--- src/rtl/tiny_proc_pkg.sv ---
// tiny_proc_pkg: mode bus encoding and loader state shared by the tiny processor loader
package tiny_proc_pkg;
    typedef enum logic [1:0] {MODE_IDLE, MODE_INSTR, MODE_REG, MODE_RUN} mode_t;
    typedef enum logic [2:0] {ST_IDLE, ST_FETCH, ST_WAIT_MEM, ST_SHIFT, ST_WAIT_ACK, ST_RUN, ST_ERROR} state_t;
endpackage

--- src/rtl/piso_shift.sv ---
// piso_shift: loadable shift register that serialises one word; zeros fill in behind so the line idles low
module piso_shift #(
    parameter int DATA_W    = 8,
    parameter bit MSB_FIRST = 1
) (
    input  logic              clk,
    input  logic              rst_n,
    input  logic              load_i,
    input  logic              shift_i,
    input  logic [DATA_W-1:0] data_i,
    output logic              ser_o
);
    logic [DATA_W-1:0] sr_q, sr_d;
    always_comb sr_d = load_i ? data_i : shift_i ? (MSB_FIRST ? sr_q << 1 : sr_q >> 1) : sr_q;
    always_ff @(posedge clk) begin
        if (!rst_n) sr_q <= '0;
        else sr_q <= sr_d;
    end
    assign ser_o = MSB_FIRST ? sr_q[DATA_W-1] : sr_q[0];
endmodule

--- src/rtl/prog_loader.sv ---
// prog_loader: fetches an instruction/register image from memory and serialises it into the tiny core,
// then releases the core into RUN; every output comes straight from a flop.
module prog_loader
    import tiny_proc_pkg::*;
#(
    parameter int N_INSTR   = 16,
    parameter int N_REGS    = 16,
    parameter int DATA_W    = 8,
    parameter bit MSB_FIRST = 1,
    parameter int TIMEOUT   = 255
) (
    input  logic                              clk,
    input  logic                              rst_n,
    input  logic                              start_i,
    input  logic [$clog2(N_INSTR+1)-1:0]      n_instr_i,
    output logic                              mem_rd_o,
    output logic [$clog2(N_INSTR+N_REGS)-1:0] mem_addr_o,
    input  logic [DATA_W-1:0]                 mem_rdata_i,
    output logic [1:0]                        mode_out_o,
    output logic                              mosi_out_o,
    input  logic                              done_in_i,
    output logic                              busy_o,
    output logic                              done_out_o,
    output logic                              err_o
);
    localparam int CW = $clog2(N_INSTR + 1);
    localparam int AW = $clog2(N_INSTR + N_REGS);
    localparam int TW = $clog2(TIMEOUT + 1);
    localparam int BW = $clog2(DATA_W + 1);
    state_t state_q, state_d;
    mode_t phase_q, phase_d, mode_q, mode_d;
    logic [AW-1:0] idx_q, idx_d, n_q, n_d, addr_q, addr_d;
    logic [TW-1:0] tmo_q, tmo_d;
    logic [BW-1:0] bit_q, bit_d;
    logic rd_q, busy_q, done_q, err_q, go, last;
    assign go   = start_i && (state_q inside {ST_IDLE, ST_RUN, ST_ERROR});
    assign last = phase_q == MODE_INSTR ? idx_q == n_q - AW'(1) : idx_q == AW'(N_REGS - 1);
    always_comb begin
        state_d = state_q;
        phase_d = phase_q;
        idx_d   = idx_q;
        n_d     = n_q;
        tmo_d   = '0;
        bit_d   = '0;
        if (go) begin
            state_d = ST_FETCH;
            n_d     = n_instr_i > CW'(N_INSTR) ? AW'(N_INSTR) : AW'(n_instr_i);
            phase_d = n_instr_i == '0 ? MODE_REG : MODE_INSTR;
            idx_d   = '0;
        end else begin
            case (state_q)
                ST_FETCH:    state_d = ST_WAIT_MEM;
                ST_WAIT_MEM: state_d = ST_SHIFT;
                ST_SHIFT: begin
                    bit_d = bit_q + BW'(1);
                    if (bit_q == BW'(DATA_W - 1)) state_d = ST_WAIT_ACK;
                end
                ST_WAIT_ACK: begin
                    if (done_in_i) begin
                        state_d = last && phase_q == MODE_REG ? ST_RUN : ST_FETCH;
                        phase_d = last ? MODE_REG : phase_q;
                        idx_d   = last ? '0 : idx_q + AW'(1);
                    end else if (tmo_q == TW'(TIMEOUT - 1)) state_d = ST_ERROR;
                    else tmo_d = tmo_q + TW'(1);
                end
                default: ;
            endcase
        end
        addr_d = state_d == ST_FETCH ? (phase_d == MODE_REG ? AW'(N_INSTR) + idx_d : idx_d) : addr_q;
        // between words of one load the core keeps its mode; a fresh load starts from 00
        mode_d = state_d == ST_WAIT_MEM ? phase_q :
                 state_d == ST_RUN ? MODE_RUN :
                 (state_d inside {ST_SHIFT, ST_WAIT_ACK} || (state_d == ST_FETCH && busy_q)) ? mode_q : MODE_IDLE;
    end
    always_ff @(posedge clk) begin
        if (!rst_n) begin
            state_q <= ST_IDLE;
            phase_q <= MODE_INSTR;
            mode_q  <= MODE_IDLE;
            idx_q   <= '0;
            n_q     <= '0;
            addr_q  <= '0;
            tmo_q   <= '0;
            bit_q   <= '0;
            rd_q    <= 1'b0;
            busy_q  <= 1'b0;
            done_q  <= 1'b0;
            err_q   <= 1'b0;
        end else begin
            state_q <= state_d;
            phase_q <= phase_d;
            mode_q  <= mode_d;
            idx_q   <= idx_d;
            n_q     <= n_d;
            addr_q  <= addr_d;
            tmo_q   <= tmo_d;
            bit_q   <= bit_d;
            rd_q    <= state_d == ST_FETCH;
            busy_q  <= state_d inside {ST_FETCH, ST_WAIT_MEM, ST_SHIFT, ST_WAIT_ACK};
            done_q  <= state_d == ST_RUN && state_q != ST_RUN;
            err_q   <= state_d == ST_ERROR;
        end
    end
    piso_shift #(.DATA_W(DATA_W), .MSB_FIRST(MSB_FIRST)) u_piso (
        .clk    (clk),
        .rst_n  (rst_n),
        .load_i (state_q == ST_WAIT_MEM),
        .shift_i(state_q == ST_SHIFT),
        .data_i (mem_rdata_i),
        .ser_o  (mosi_out_o)
    );
    assign mem_rd_o   = rd_q;
    assign mem_addr_o = addr_q;
    assign mode_out_o = mode_q;
    assign busy_o     = busy_q;
    assign done_out_o = done_q;
    assign err_o      = err_q;
endmodule

--- config.mk ---
export PLATFORM = ihp-sg13g2
export DESIGN_NAME = prog_loader
export DESIGN_NICKNAME = d
export VERILOG_FILES = /design/src/rtl/tiny_proc_pkg.sv /design/src/rtl/piso_shift.sv /design/src/rtl/prog_loader.sv
export SDC_FILE = /design/constraint.sdc
export NUM_CORES = 1
export LEC_CHECK = 0
export BUFFER_PORTS_ARGS = -buffer_cell sg13g2_buf_4
export CAP_MARGIN = 0
export CORE_MARGIN = 20
export CORE_UTILIZATION = 53
export CTS_CLUSTER_DIAMETER = 150
export DETAILED_ROUTE_END_ITERATION = 10
export GPL_ROUTABILITY_DRIVEN = 0
export PLACE_DENSITY = 0.78
export SLEW_MARGIN = 20
export SYNTH_ARGS = -nofsm -noshare
export SYNTH_HDL_FRONTEND = slang
export SYNTH_SLANG_ARGS = --single-unit
--- constraint.sdc ---
create_clock -name clk -period 1.35 [get_ports clk]
set_input_delay 0.27 -clock clk [delete_from_list [all_inputs] [get_ports clk]]
set_output_delay 0.27 -clock clk [all_outputs]
set_load 0.01 [all_outputs]
=== Yosys cells after proc, flatten, opt, wreduce, memory -nomap -nowiden ===
Index checks and enable logic that the tools add are counted.

* Register bits: 46
* Input bits: 17
* Output and inout bits: 12
* Word-level logic and storage cells: 79

* Add/subtract/negate cells: 5
* Order comparisons: 1
* Eq/ne operators: 21
* Multiplexer cells: 23
* Bitwise operators: 3
* Reduce and logical (&&, ||, !) cells: 13

{| class="wikitable"
|+ Operators with widths
! kind !! count
|-
| 5-bit 2-to-1 mux || 6
|-
| 3-bit == test (second input constant) || 6
|-
| 2-bit 2-to-1 mux || 8
|-
| 8-bit 2-to-1 mux || 2
|-
| 3-bit 2-to-1 mux || 5
|-
| 3-bit by 2-bit == test with 1-bit output (second input constant) || 4
|-
| 3-bit case mux with 4 select lines || 1
|-
| 8-bit by 1-bit adder with 8-bit output (second input constant) || 1
|-
| 8-bit == test (second input constant) || 1
|-
| 3-bit by 1-bit == test with 1-bit output (second input constant) || 2
|-
| 5-bit by 1-bit adder with 5-bit output (second input constant) || 1
|-
| 5-bit adder (first input constant) || 1
|-
| 5-bit by 4-bit == test with 1-bit output (second input constant) || 1
|-
| 5-bit == test || 1
|-
| 5-bit > comparator (second input constant) || 1
|-
| 5-bit zero test || 1
|-
| 5-bit OR reduction || 1
|-
| 5-bit by 1-bit subtractor with 5-bit output (second input constant) || 1
|-
| 4-bit by 1-bit adder with 4-bit output (second input constant) || 1
|-
| 2-bit == test (second input constant) || 2
|-
| 4-bit by 3-bit == test with 1-bit output (second input constant) || 1
|-
| 1-bit logical AND || 4
|-
| 2-bit nonzero test || 2
|-
| 4-bit nonzero test || 1
|-
| other kinds (9) || 11
|}

=== Depth between registers and ports, before layout ===
Gate-level depths: netlist of the first run.

* Depth in word-level cells: 14
* Mapped depth: 9
* Gate-level depth less buffers: 7

=== Cells and area by module ===
A second synthesis of the first run with hierarchy kept.

* Cells, all modules: 280
* Area total of the unflattened synthesis: 4,628.4 um2

{| class="wikitable"
|+ By module, submodules not included
! module !! times used !! cells each !! area an instance (um2) !! sequential area each (um2)
|-
| prog_loader || 1 || 236 || 3,842.8 || 1,861.6
|-
| piso_shift || 1 || 44 || 785.6 || 391.9
|}

=== Worst setup path before layout of the first run ===
No wires, ideal clock.

* Path type: reg-to-reg
* Start: register tmo_q[2]
* End: register mode_q[0] (netlist: mode_out_o[0])
* Library setup time: 138 ps
* Data arrival time: 1,156 ps
* Required time: 1,212 ps
* Slack: 56 ps
* Cell stages (with the launch flop): 9
* Buffers on the path: 1
* Period minus slack after synthesis: 1,294 ps
* Cell sequence: dfrbpq_1 -> nand4_1 -> or4_1 -> a221oi_1 -> buf_2 -> a21o_1 -> a22oi_1 -> and2_1 -> a221oi_1

* Word-level cells in the longest chain between the ends: 9
* Elaborated cells between the ends (all ways): 16
* Those cells by class: eq/ne (7); mux (6); reduce/logical (3)

{| class="wikitable"
|+ Ends and longest elaborated chain
! what !! line !! RTL
|-
| start, declared || prog_loader.sv:33 || <nowiki>logic [TW-1:0] tmo_q, tmo_d;</nowiki>
|-
| start signal, assigned || prog_loader.sv:96 || <nowiki>tmo_q <= tmo_d;</nowiki>
|-
| 8-bit == test (*) || prog_loader.sv:63 || <nowiki>end else if (tmo_q == TW'(TIMEOUT - 1)) state_d = ST_ERROR;</nowiki>
|-
| 3-bit 2-to-1 mux (*) || prog_loader.sv:63 ||
|-
| 3-bit 2-to-1 mux (*) || prog_loader.sv:59 || <nowiki>if (done_in_i) begin</nowiki>
|-
| 3-bit case mux with 4 select lines (*) || prog_loader.sv:51 || <nowiki>case (state_q)</nowiki>
|-
| 3-bit 2-to-1 mux (*) || prog_loader.sv:45 || <nowiki>if (go) begin</nowiki>
|-
| 3-bit by 2-bit == test with 1-bit output (tied with other cells) || prog_loader.sv:73 || <nowiki>(state_d inside {ST_SHIFT, ST_WAIT_ACK} || (state_d == ST_FETCH && busy_q)) ? mode_q : MODE_IDLE;</nowiki>
|-
| 2-bit nonzero test or 1-bit logical AND (tied branches) || prog_loader.sv:73 ||
|-
| 1-bit logical OR || prog_loader.sv:73 ||
|-
| 3-bit by 1-bit != test with 1-bit output (no source line) || -- ||
|-
| end signal, assigned || prog_loader.sv:92 || <nowiki>mode_q <= mode_d;</nowiki>
|-
| end, declared || prog_loader.sv:31 || <nowiki>mode_t phase_q, phase_d, mode_q, mode_d;</nowiki>
|}

Mark *: on every way between the ends. The rest lies on a longest branch, timed or not.
A chain may end at the register's enable or synchronous reset.

=== Final worst setup path of the first run ===
* Start: register n_q[0]
* End: register rd_q (netlist: mem_rd_o)

* Word-level cells in the longest chain between the ends: 9

{| class="wikitable"
|+ Ends and longest elaborated chain
! what !! line !! RTL
|-
| start, declared || prog_loader.sv:32 || <nowiki>logic [AW-1:0] idx_q, idx_d, n_q, n_d, addr_q, addr_d;</nowiki>
|-
| start signal, assigned || prog_loader.sv:94 || <nowiki>n_q <= n_d;</nowiki>
|-
| 5-bit by 1-bit subtractor with 5-bit output || prog_loader.sv:37 || <nowiki>assign last = phase_q == MODE_INSTR ? idx_q == n_q - AW'(1) : idx_q == AW'(N_REGS - 1);</nowiki>
|-
| 5-bit == test || prog_loader.sv:37 ||
|-
| 1-bit 2-to-1 mux || prog_loader.sv:37 ||
|-
| 1-bit logical AND || prog_loader.sv:60 || <nowiki>state_d = last && phase_q == MODE_REG ? ST_RUN : ST_FETCH;</nowiki>
|-
| 3-bit 2-to-1 mux || prog_loader.sv:60 ||
|-
| 3-bit 2-to-1 mux || prog_loader.sv:59 ||
|-
| 3-bit case mux with 4 select lines || prog_loader.sv:51 ||
|-
| 3-bit 2-to-1 mux || prog_loader.sv:45 ||
|-
| 3-bit by 1-bit == test with 1-bit output || prog_loader.sv:98 || <nowiki>rd_q <= state_d == ST_FETCH;</nowiki>
|-
| end signal, assigned || prog_loader.sv:85 || <nowiki>rd_q <= 1'b0;</nowiki>
|-
| end signal, assigned || prog_loader.sv:98 ||
|-
| end, declared || prog_loader.sv:35 || <nowiki>logic rd_q, busy_q, done_q, err_q, go, last;</nowiki>
|}

No other way between the ends.

==> results of run 1 <==
==> report_power, final <==
group	internal (mW)	switching (mW)
clock	0.249	0.279
combinational	0.107	0.110
sequential	1.87	0.0129
total	2.23	0.402
==> worst min-delay path by stage <==
stage | startpoint | to | slack [ns]
after floorplan | bit_q[0] | bit_q[0] | 0.27
after global placement | bit_q[0] | bit_q[0] | 0.29
after detailed placement | bit_q[0] | bit_q[0] | 0.29
after CTS | mem_rdata_i[0] | u_piso.sr_q[0] | 0.23
after global routing | rst_n | n_q[4] | 0.21
final | rst_n | n_q[4] | 0.24
==> repair_timing <==
item / CTS / global route
setup buffers: 7 / 6
setup endpoints to repair: 11 / 23
gates resized for setup: 4 / 12
pin swaps: 14 / 14
==> flip-flops by register name, indices dropped and copies added, names as in the netlist, 3 cells and up <==
| name | cells |
|---|---|
| tmo_q | 8 |
| bit_q | 4 |
| state_q | 3 |
| u_piso.sr_q | 8 |
| mem_addr_o | 5 |
| idx_q | 5 |
| n_q | 5 |
==> synth_stat cells <==
cell type and number:
tiehi 1, or2_1 3, dfrbpq_1 46, nand2b_1 4, nand3b_1 2, buf_8 1
a22oi_1 7, nand2b_2 1, nand2_1 20, nor2b_2 2, and3_1 2, a221oi_1 5
nor2_1 41, buf_2 2, a21o_1 5, mux2_1 7, xor2_1 11, and2_1 13
o21ai_1 21, buf_1 8, nor3_2 1, inv_1 14, xnor2_1 9, or4_1 1
nand3_1 6, a21oi_1 16, nand4_1 5, nor2b_1 19, nor4_1 2, nor3_1 7
nand2_2 1
==> layer usage <==
metal | part of all wire (%) | GRT usage [%] | wire (microns) | vias up
Metal4 | 3.1 | 0.02691 | 237 | 0
Metal2 | 57 | 16.87 | 4366 | 893
Metal5 | 0 | 0 | 0 | -
Metal3 | 40 | 9.335 | 3038 | 50
Metal1 | - | - | - | 1185
==> stage by stage <==
stage                     instance area, sq um  hold slack [ns]  total power [mW]  std cells  worst slack [ns]
final                                     5739           0.2394             2.628        407          -0.07572
after global routing                      5739           0.2145             2.725        407           -0.1974
after CTS                                 5654           0.2272             2.644        401          -0.06947
after detailed placement                  5461           0.2893             2.106        384           -0.1375
after global placement                    5461           0.2851             2.103        384          -0.06767
after floorplan                           4852           0.2696             2.020        328           0.05596
==> layout make-up <==
type	count	area [sq um]
flip-flops and latches	46	2264
repair buffers	79	802.0
multi-input cells	211	2121
clock inverters	2	10.89
clock buffers	9	130.6
tie cells	46	333.8
inverters	14	76.20
fillers	395	2273
==> cell families (layout without fill, tap and decap cells) <==
group	count (synthesis)	in the layout	share of synthesized area (%)
mux	7	7	2.807
compound gates	54	54	12.10
buf+inv	25	104	3.890
flops	46	46	49.80
other cells	1	46	0.1604
simple gates	130	130	24.82
xor+xnor	20	20	6.416
==> worst max-delay path, cell delays in order (launching register included) <==
cell      delay, ns
dfrbpq_2       0.20
nor3_2         0.17
mux2_1         0.20
o21ai_1        0.13
a221oi_1       0.16
a21o_1         0.16
buf_2          0.09
o21ai_1        0.08
and2_1         0.11
==> results.py, run 1 <==
metrics = {
    "place": {
        "hpwl_microns": 5925,
        "port_buffers": 28,
    },
    "die": {
        "dieArea_sq_um": 17530,
        "start_util_pct": 56.48,
        "dieWidth_microns": 132.4,
        "io_pins": 29,
        "well_tap_count": 0,
        "core-area_sq_um": 8012,
        "num_rows": 23,
        "die_h_microns": 132.4,
    },
    "worst_hold_path": {
        "holdPathStages": 2,
        "hold_path_class": "input pin to flop",
    },
    "power_and_ir_drop": {
        "p_leak_nw": 170.4,
        "vdd_drop_max_v": 0.005805,
        "powerDensity_nw_per_um2": 457.9,
    },
    "clocking": {
        "cts_hold_buf": 0,
        "cts_sinks": 46,
        "cts_htree_levels": 3,
        "cts_tree": "done",
        "clockBufferDepth": 2,
        "clk_latency_ns": 0.23,
        "path_clk_slew_ns": 0.04,
        "cts_made_buffers": 9,
        "cts-root-buf": "buf_4",
    },
    "worst_setup_path": {
        "required_ns": 1.46,
        "crit_path_start": "n_q[0]",
        "cp-start-kind": "flop",
        "cp_max_fo": 4,
        "crit_type": "flop to flop",
        "worst_ep_arrival_time_ns": 1.53,
        "reg2reg_from": "n_q[0]",
        "worstSetupEndpointType": "flop",
        "r2r_slack_ns": -0.08,
        "r2r_end": "mem_rd_o",
        "crit_end": "mem_rd_o",
        "reg2reg_depth": 8,
    },
    "timing": {
        "tightest_slew_ns": 0.2415,
        "hold_viol": 0,
        "setup_slack_ns": -0.07572,
        "worst_clock_skew_ns": 0.005885,
        "rsz0062_at_grt": "yes",
        "max_slew_margin_pct": 90.37,
        "maxSlewViolCount": 0,
        "fin_crit_ns": 1.426,
        "setup_viol": 13,
        "finalCritPeriodShare_pct": 105.6,
        "drv_fanout": 0,
        "setup_tns_ns": -0.4952,
        "timing.fmax_mhz": 701.4,
    },
    "synthesis": {
        "yosysWarnings": 1,
        "netlist_area_sq_um": 4525,
        "syn-instance-count": 283,
        "synth_cell_type_count": 31,
        "yosysSeqAreaShare_pct": 49.80,
        "ys_seq_elements": 46,
        "synth_top_area_share_pct": 49.80,
        "yosys.area.top_type": "dfrbpq_1",
        "synth_area_leaders": "dfrbpq_1, nor2_1, o21ai_1, nor2b_1, xor2_1",
        "syn_area_per_cell_sq_um": 15.99,
    },
    "route": {
        "route.detailed.drc": 0,
        "wl_per_cell_microns": 18.78,
        "first_iter_violations": 124,
        "drtPass1Iterations": 4,
        "vias": 2128,
        "routed_wirelength_microns": 7642,
        "drtAntennaViolNets": 0,
        "viasPerCell": 5.229,
    },
    "global_routing": {
        "antenna_found_initial": 0,
        "grt_util_all_layers_pct": 6.314,
        "first_global_vias": 2170,
        "overflow": 0,
        "grt_pass1_wl_microns": 12490,
        "grt_max_degree": 9,
    },
    "status": {
        "outcome": "finished, violations left",
        "violations": "setup timing",
    },
    "layout": {
        "final_layout_size_suffix_gt1_share_pct": 14.99,
        "final_nets": 424,
        "diodes": 0,
        "final_cell_mix": "tiehi, buf_1, dfrbpq_1",
        "final_util_pct": 71.63,
        "synthToLayoutAreaGrowth_pct": 26.82,
        "final_common_cell": "tiehi",
    },
    "flow_run": {
        "maxCapViolCount": 0,
    },
}
No activity file was read; power rests on OpenSTA's default activity.
==> inputs of run 2 (changes only) <==
--- a/config.mk
+++ b/config.mk
@@ -9,3 +9,3 @@
 export CAP_MARGIN = 0
-export CORE_MARGIN = 20
+export CORE_MARGIN = 24
 export CORE_UTILIZATION = 53
==> constraint.sdc (replaced) <==
create_clock -name clk -period 1.35 [get_ports clk]
set_input_delay 0.0675 -clock clk [delete_from_list [all_inputs] [get_ports clk]]
set_output_delay 0.0675 -clock clk [all_outputs]
set_load 0.01 [all_outputs]
==> results.py, run 2 (synthesis gave the netlist of run 1 again) <==
metrics = {
    "global_routing": {
        "grt_pass1_wl_microns": 12250,
        "antenna_found_initial": 0,
        "grt_util_all_layers_pct": 5.463,
        "first_global_vias": 2107,
        "grt_max_degree": 9,
        "overflow": 0,
    },
    "die": {
        "dieWidth_microns": 140.4,
        "dieArea_sq_um": 19710,
        "die_h_microns": 140.4,
        "core-area_sq_um": 8012,
        "io_pins": 29,
        "well_tap_count": 0,
        "start_util_pct": 56.48,
        "num_rows": 23,
    },
    "place": {
        "dpl_cell_area_sq_um": 5474,
        "port_buffers": 28,
        "post-place-ws_ns": -0.04361,
        "hpwl_microns": 6014,
    },
    "timing": {
        "setup_slack_ns": -0.08725,
        "timing.fmax_mhz": 695.8,
        "rsz0062_at_grt": "yes",
        "finalCritPeriodShare_pct": 106.5,
        "tightest_slew_ns": 0.2399,
        "max_slew_margin_pct": 90.43,
        "worst_clock_skew_ns": 0.005184,
        "drv_fanout": 0,
        "maxSlewViolCount": 0,
        "fin_crit_ns": 1.437,
        "hold_viol": 0,
        "hold_slack_ns": 0.03414,
        "setup_viol": 11,
    },
    "layout": {
        "fin_area_sq_um": 5817,
        "final_layout_size_suffix_gt1_share_pct": 15.57,
        "final_util_pct": 72.60,
        "final_cell_mix": "buf_1, tiehi, dfrbpq_1",
        "largestRegisters": "tmo_q (8), u_piso.sr_q (8)",
        "final_nets": 428,
        "fill_cells": 372,
        "final_common_cell": "buf_1",
        "synthToLayoutAreaGrowth_pct": 28.55,
        "diodes": 0,
    },
    "clocking": {
        "clk_latency_ns": 0.22,
        "cts-root-buf": "buf_4",
        "clockBufferDepth": 2,
        "cts_made_buffers": 9,
        "cts_sinks": 46,
        "cts_tree": "done",
        "path_clk_slew_ns": 0.04,
        "cts_htree_levels": 3,
    },
    "worst_setup_path": {
        "crit_path_start": "n_q[1]",
        "reg2reg_from": "n_q[1]",
        "worst_ep_arrival_time_ns": 1.55,
        "cpPeakStageDelay_ns": 0.25,
        "crit_type": "flop to flop",
        "crit_family": "compound AO/OA/AOI/OAI gates",
        "required_ns": 1.46,
        "worstSetupEndpointType": "flop",
        "cp_max_fo": 4,
        "crit_slowest_cell": "a221oi_1",
        "worstPathCellList": "nor3_2 > xnor2_1 > a22oi_1 > a221oi_1 > a21o_1 > nor2b_2 > and3_1",
        "cp-start-kind": "flop",
        "cp.buffers_inverters": 0,
    },
    "route": {
        "wl_metal4_microns": 273,
        "drtPass1Iterations": 4,
        "wl_per_cell_microns": 18.64,
        "dr_wl_metal3_microns": 3156,
        "drtAntennaViolNets": 0,
        "route.detailed.drc": 0,
        "first_iter_violations": 93,
        "routed_wirelength_microns": 7659,
        "metal2_length_microns": 4229,
        "viasPerCell": 5.270,
        "vias": 2166,
    },
    "worst_hold_path": {
        "min_from": "rst_n",
        "hold_path_class": "input pin to flop",
    },
    "status": {
        "outcome": "finished, violations left",
        "violations": "setup timing",
    },
    "power_and_ir_drop": {
        "clkPwrFrac_pct": 20.1,
        "switchingPower_mw": 0.4057,
        "p_comb_share_pct": 8.6,
        "power.internal_mw": 2.230,
        "switching_share_pct": 15.39,
        "p_total_mw": 2.636,
        "seqPwrFrac_pct": 71.4,
        "vdd_drop_max_v": 0.008461,
        "p_leak_nw": 168.3,
        "powerDensity_nw_per_um2": 453.1,
    },
    "flow_run": {
        "maxCapViolCount": 0,
    },
}
## run 2: worst paths after layout
path / cells after the start / to / slack [ns]
worst max-delay path: 7 / err_o / -0.09
worst min register to register: 2 / u_piso.sr_q[0] / 0.32
worst max register to register: 7 / err_o / -0.09
worst min-delay path: 2 / n_q[4] / 0.03
## run 2: cell type report
class | count | area, sq um | area share [%]
clock buffer | 9 | 130.6 | 2.246
sequential | 46 | 2259 | 38.83
inverter | 14 | 76.20 | 1.310
tie | 46 | 333.8 | 5.739
multi-input combinational | 211 | 2150 | 36.96
timing repair buffer | 83 | 856.4 | 14.72
clock inverter | 2 | 10.89 | 0.1871
## run 2: stage by stage
step | setup TNS (ns) | instances
4_1_cts | -0.2358 | 403
6_report | -0.4484 | 411
5_1_grt | -1.621 | 411
2_1_floorplan | 0 | 328
3_5_place_dp | -0.1271 | 388
3_3_place_gp | -0.01376 | 388
## run 2: repair_timing
| action | CTS | global route |
|---|---|---|
| setup endpoints to repair | 8 | 22 |
| resized for setup | 4 | 19 |
| hold buffers | 0 | 0 |
| cloned | 0 | 0 |
| setup buffers | 4 | 9 |
| pin swaps | 6 | 17 |
## run 2: per-layer routing
layer / vias to the layer above / GRT usage (%) / part of all wire (%)
Metal5: - / 0 / 0
Metal2: 923 / 14.15 / 55
Metal4: 0 / 0.04695 / 3.6
Metal1: 1197 / - / -
Metal3: 46 / 8.333 / 41
## run 2: power groups by stage
stage | Combinational [mW] | Clock (mW) | Sequential (mW)
global route | 0.248 | 0.604 | 1.88
global placement | 0.197 | 0 | 1.90
finish | 0.226 | 0.529 | 1.88
CTS | 0.203 | 0.554 | 1.88
detailed placement | 0.199 | 0 | 1.90
floorplan | 0.118 | 0 | 1.90
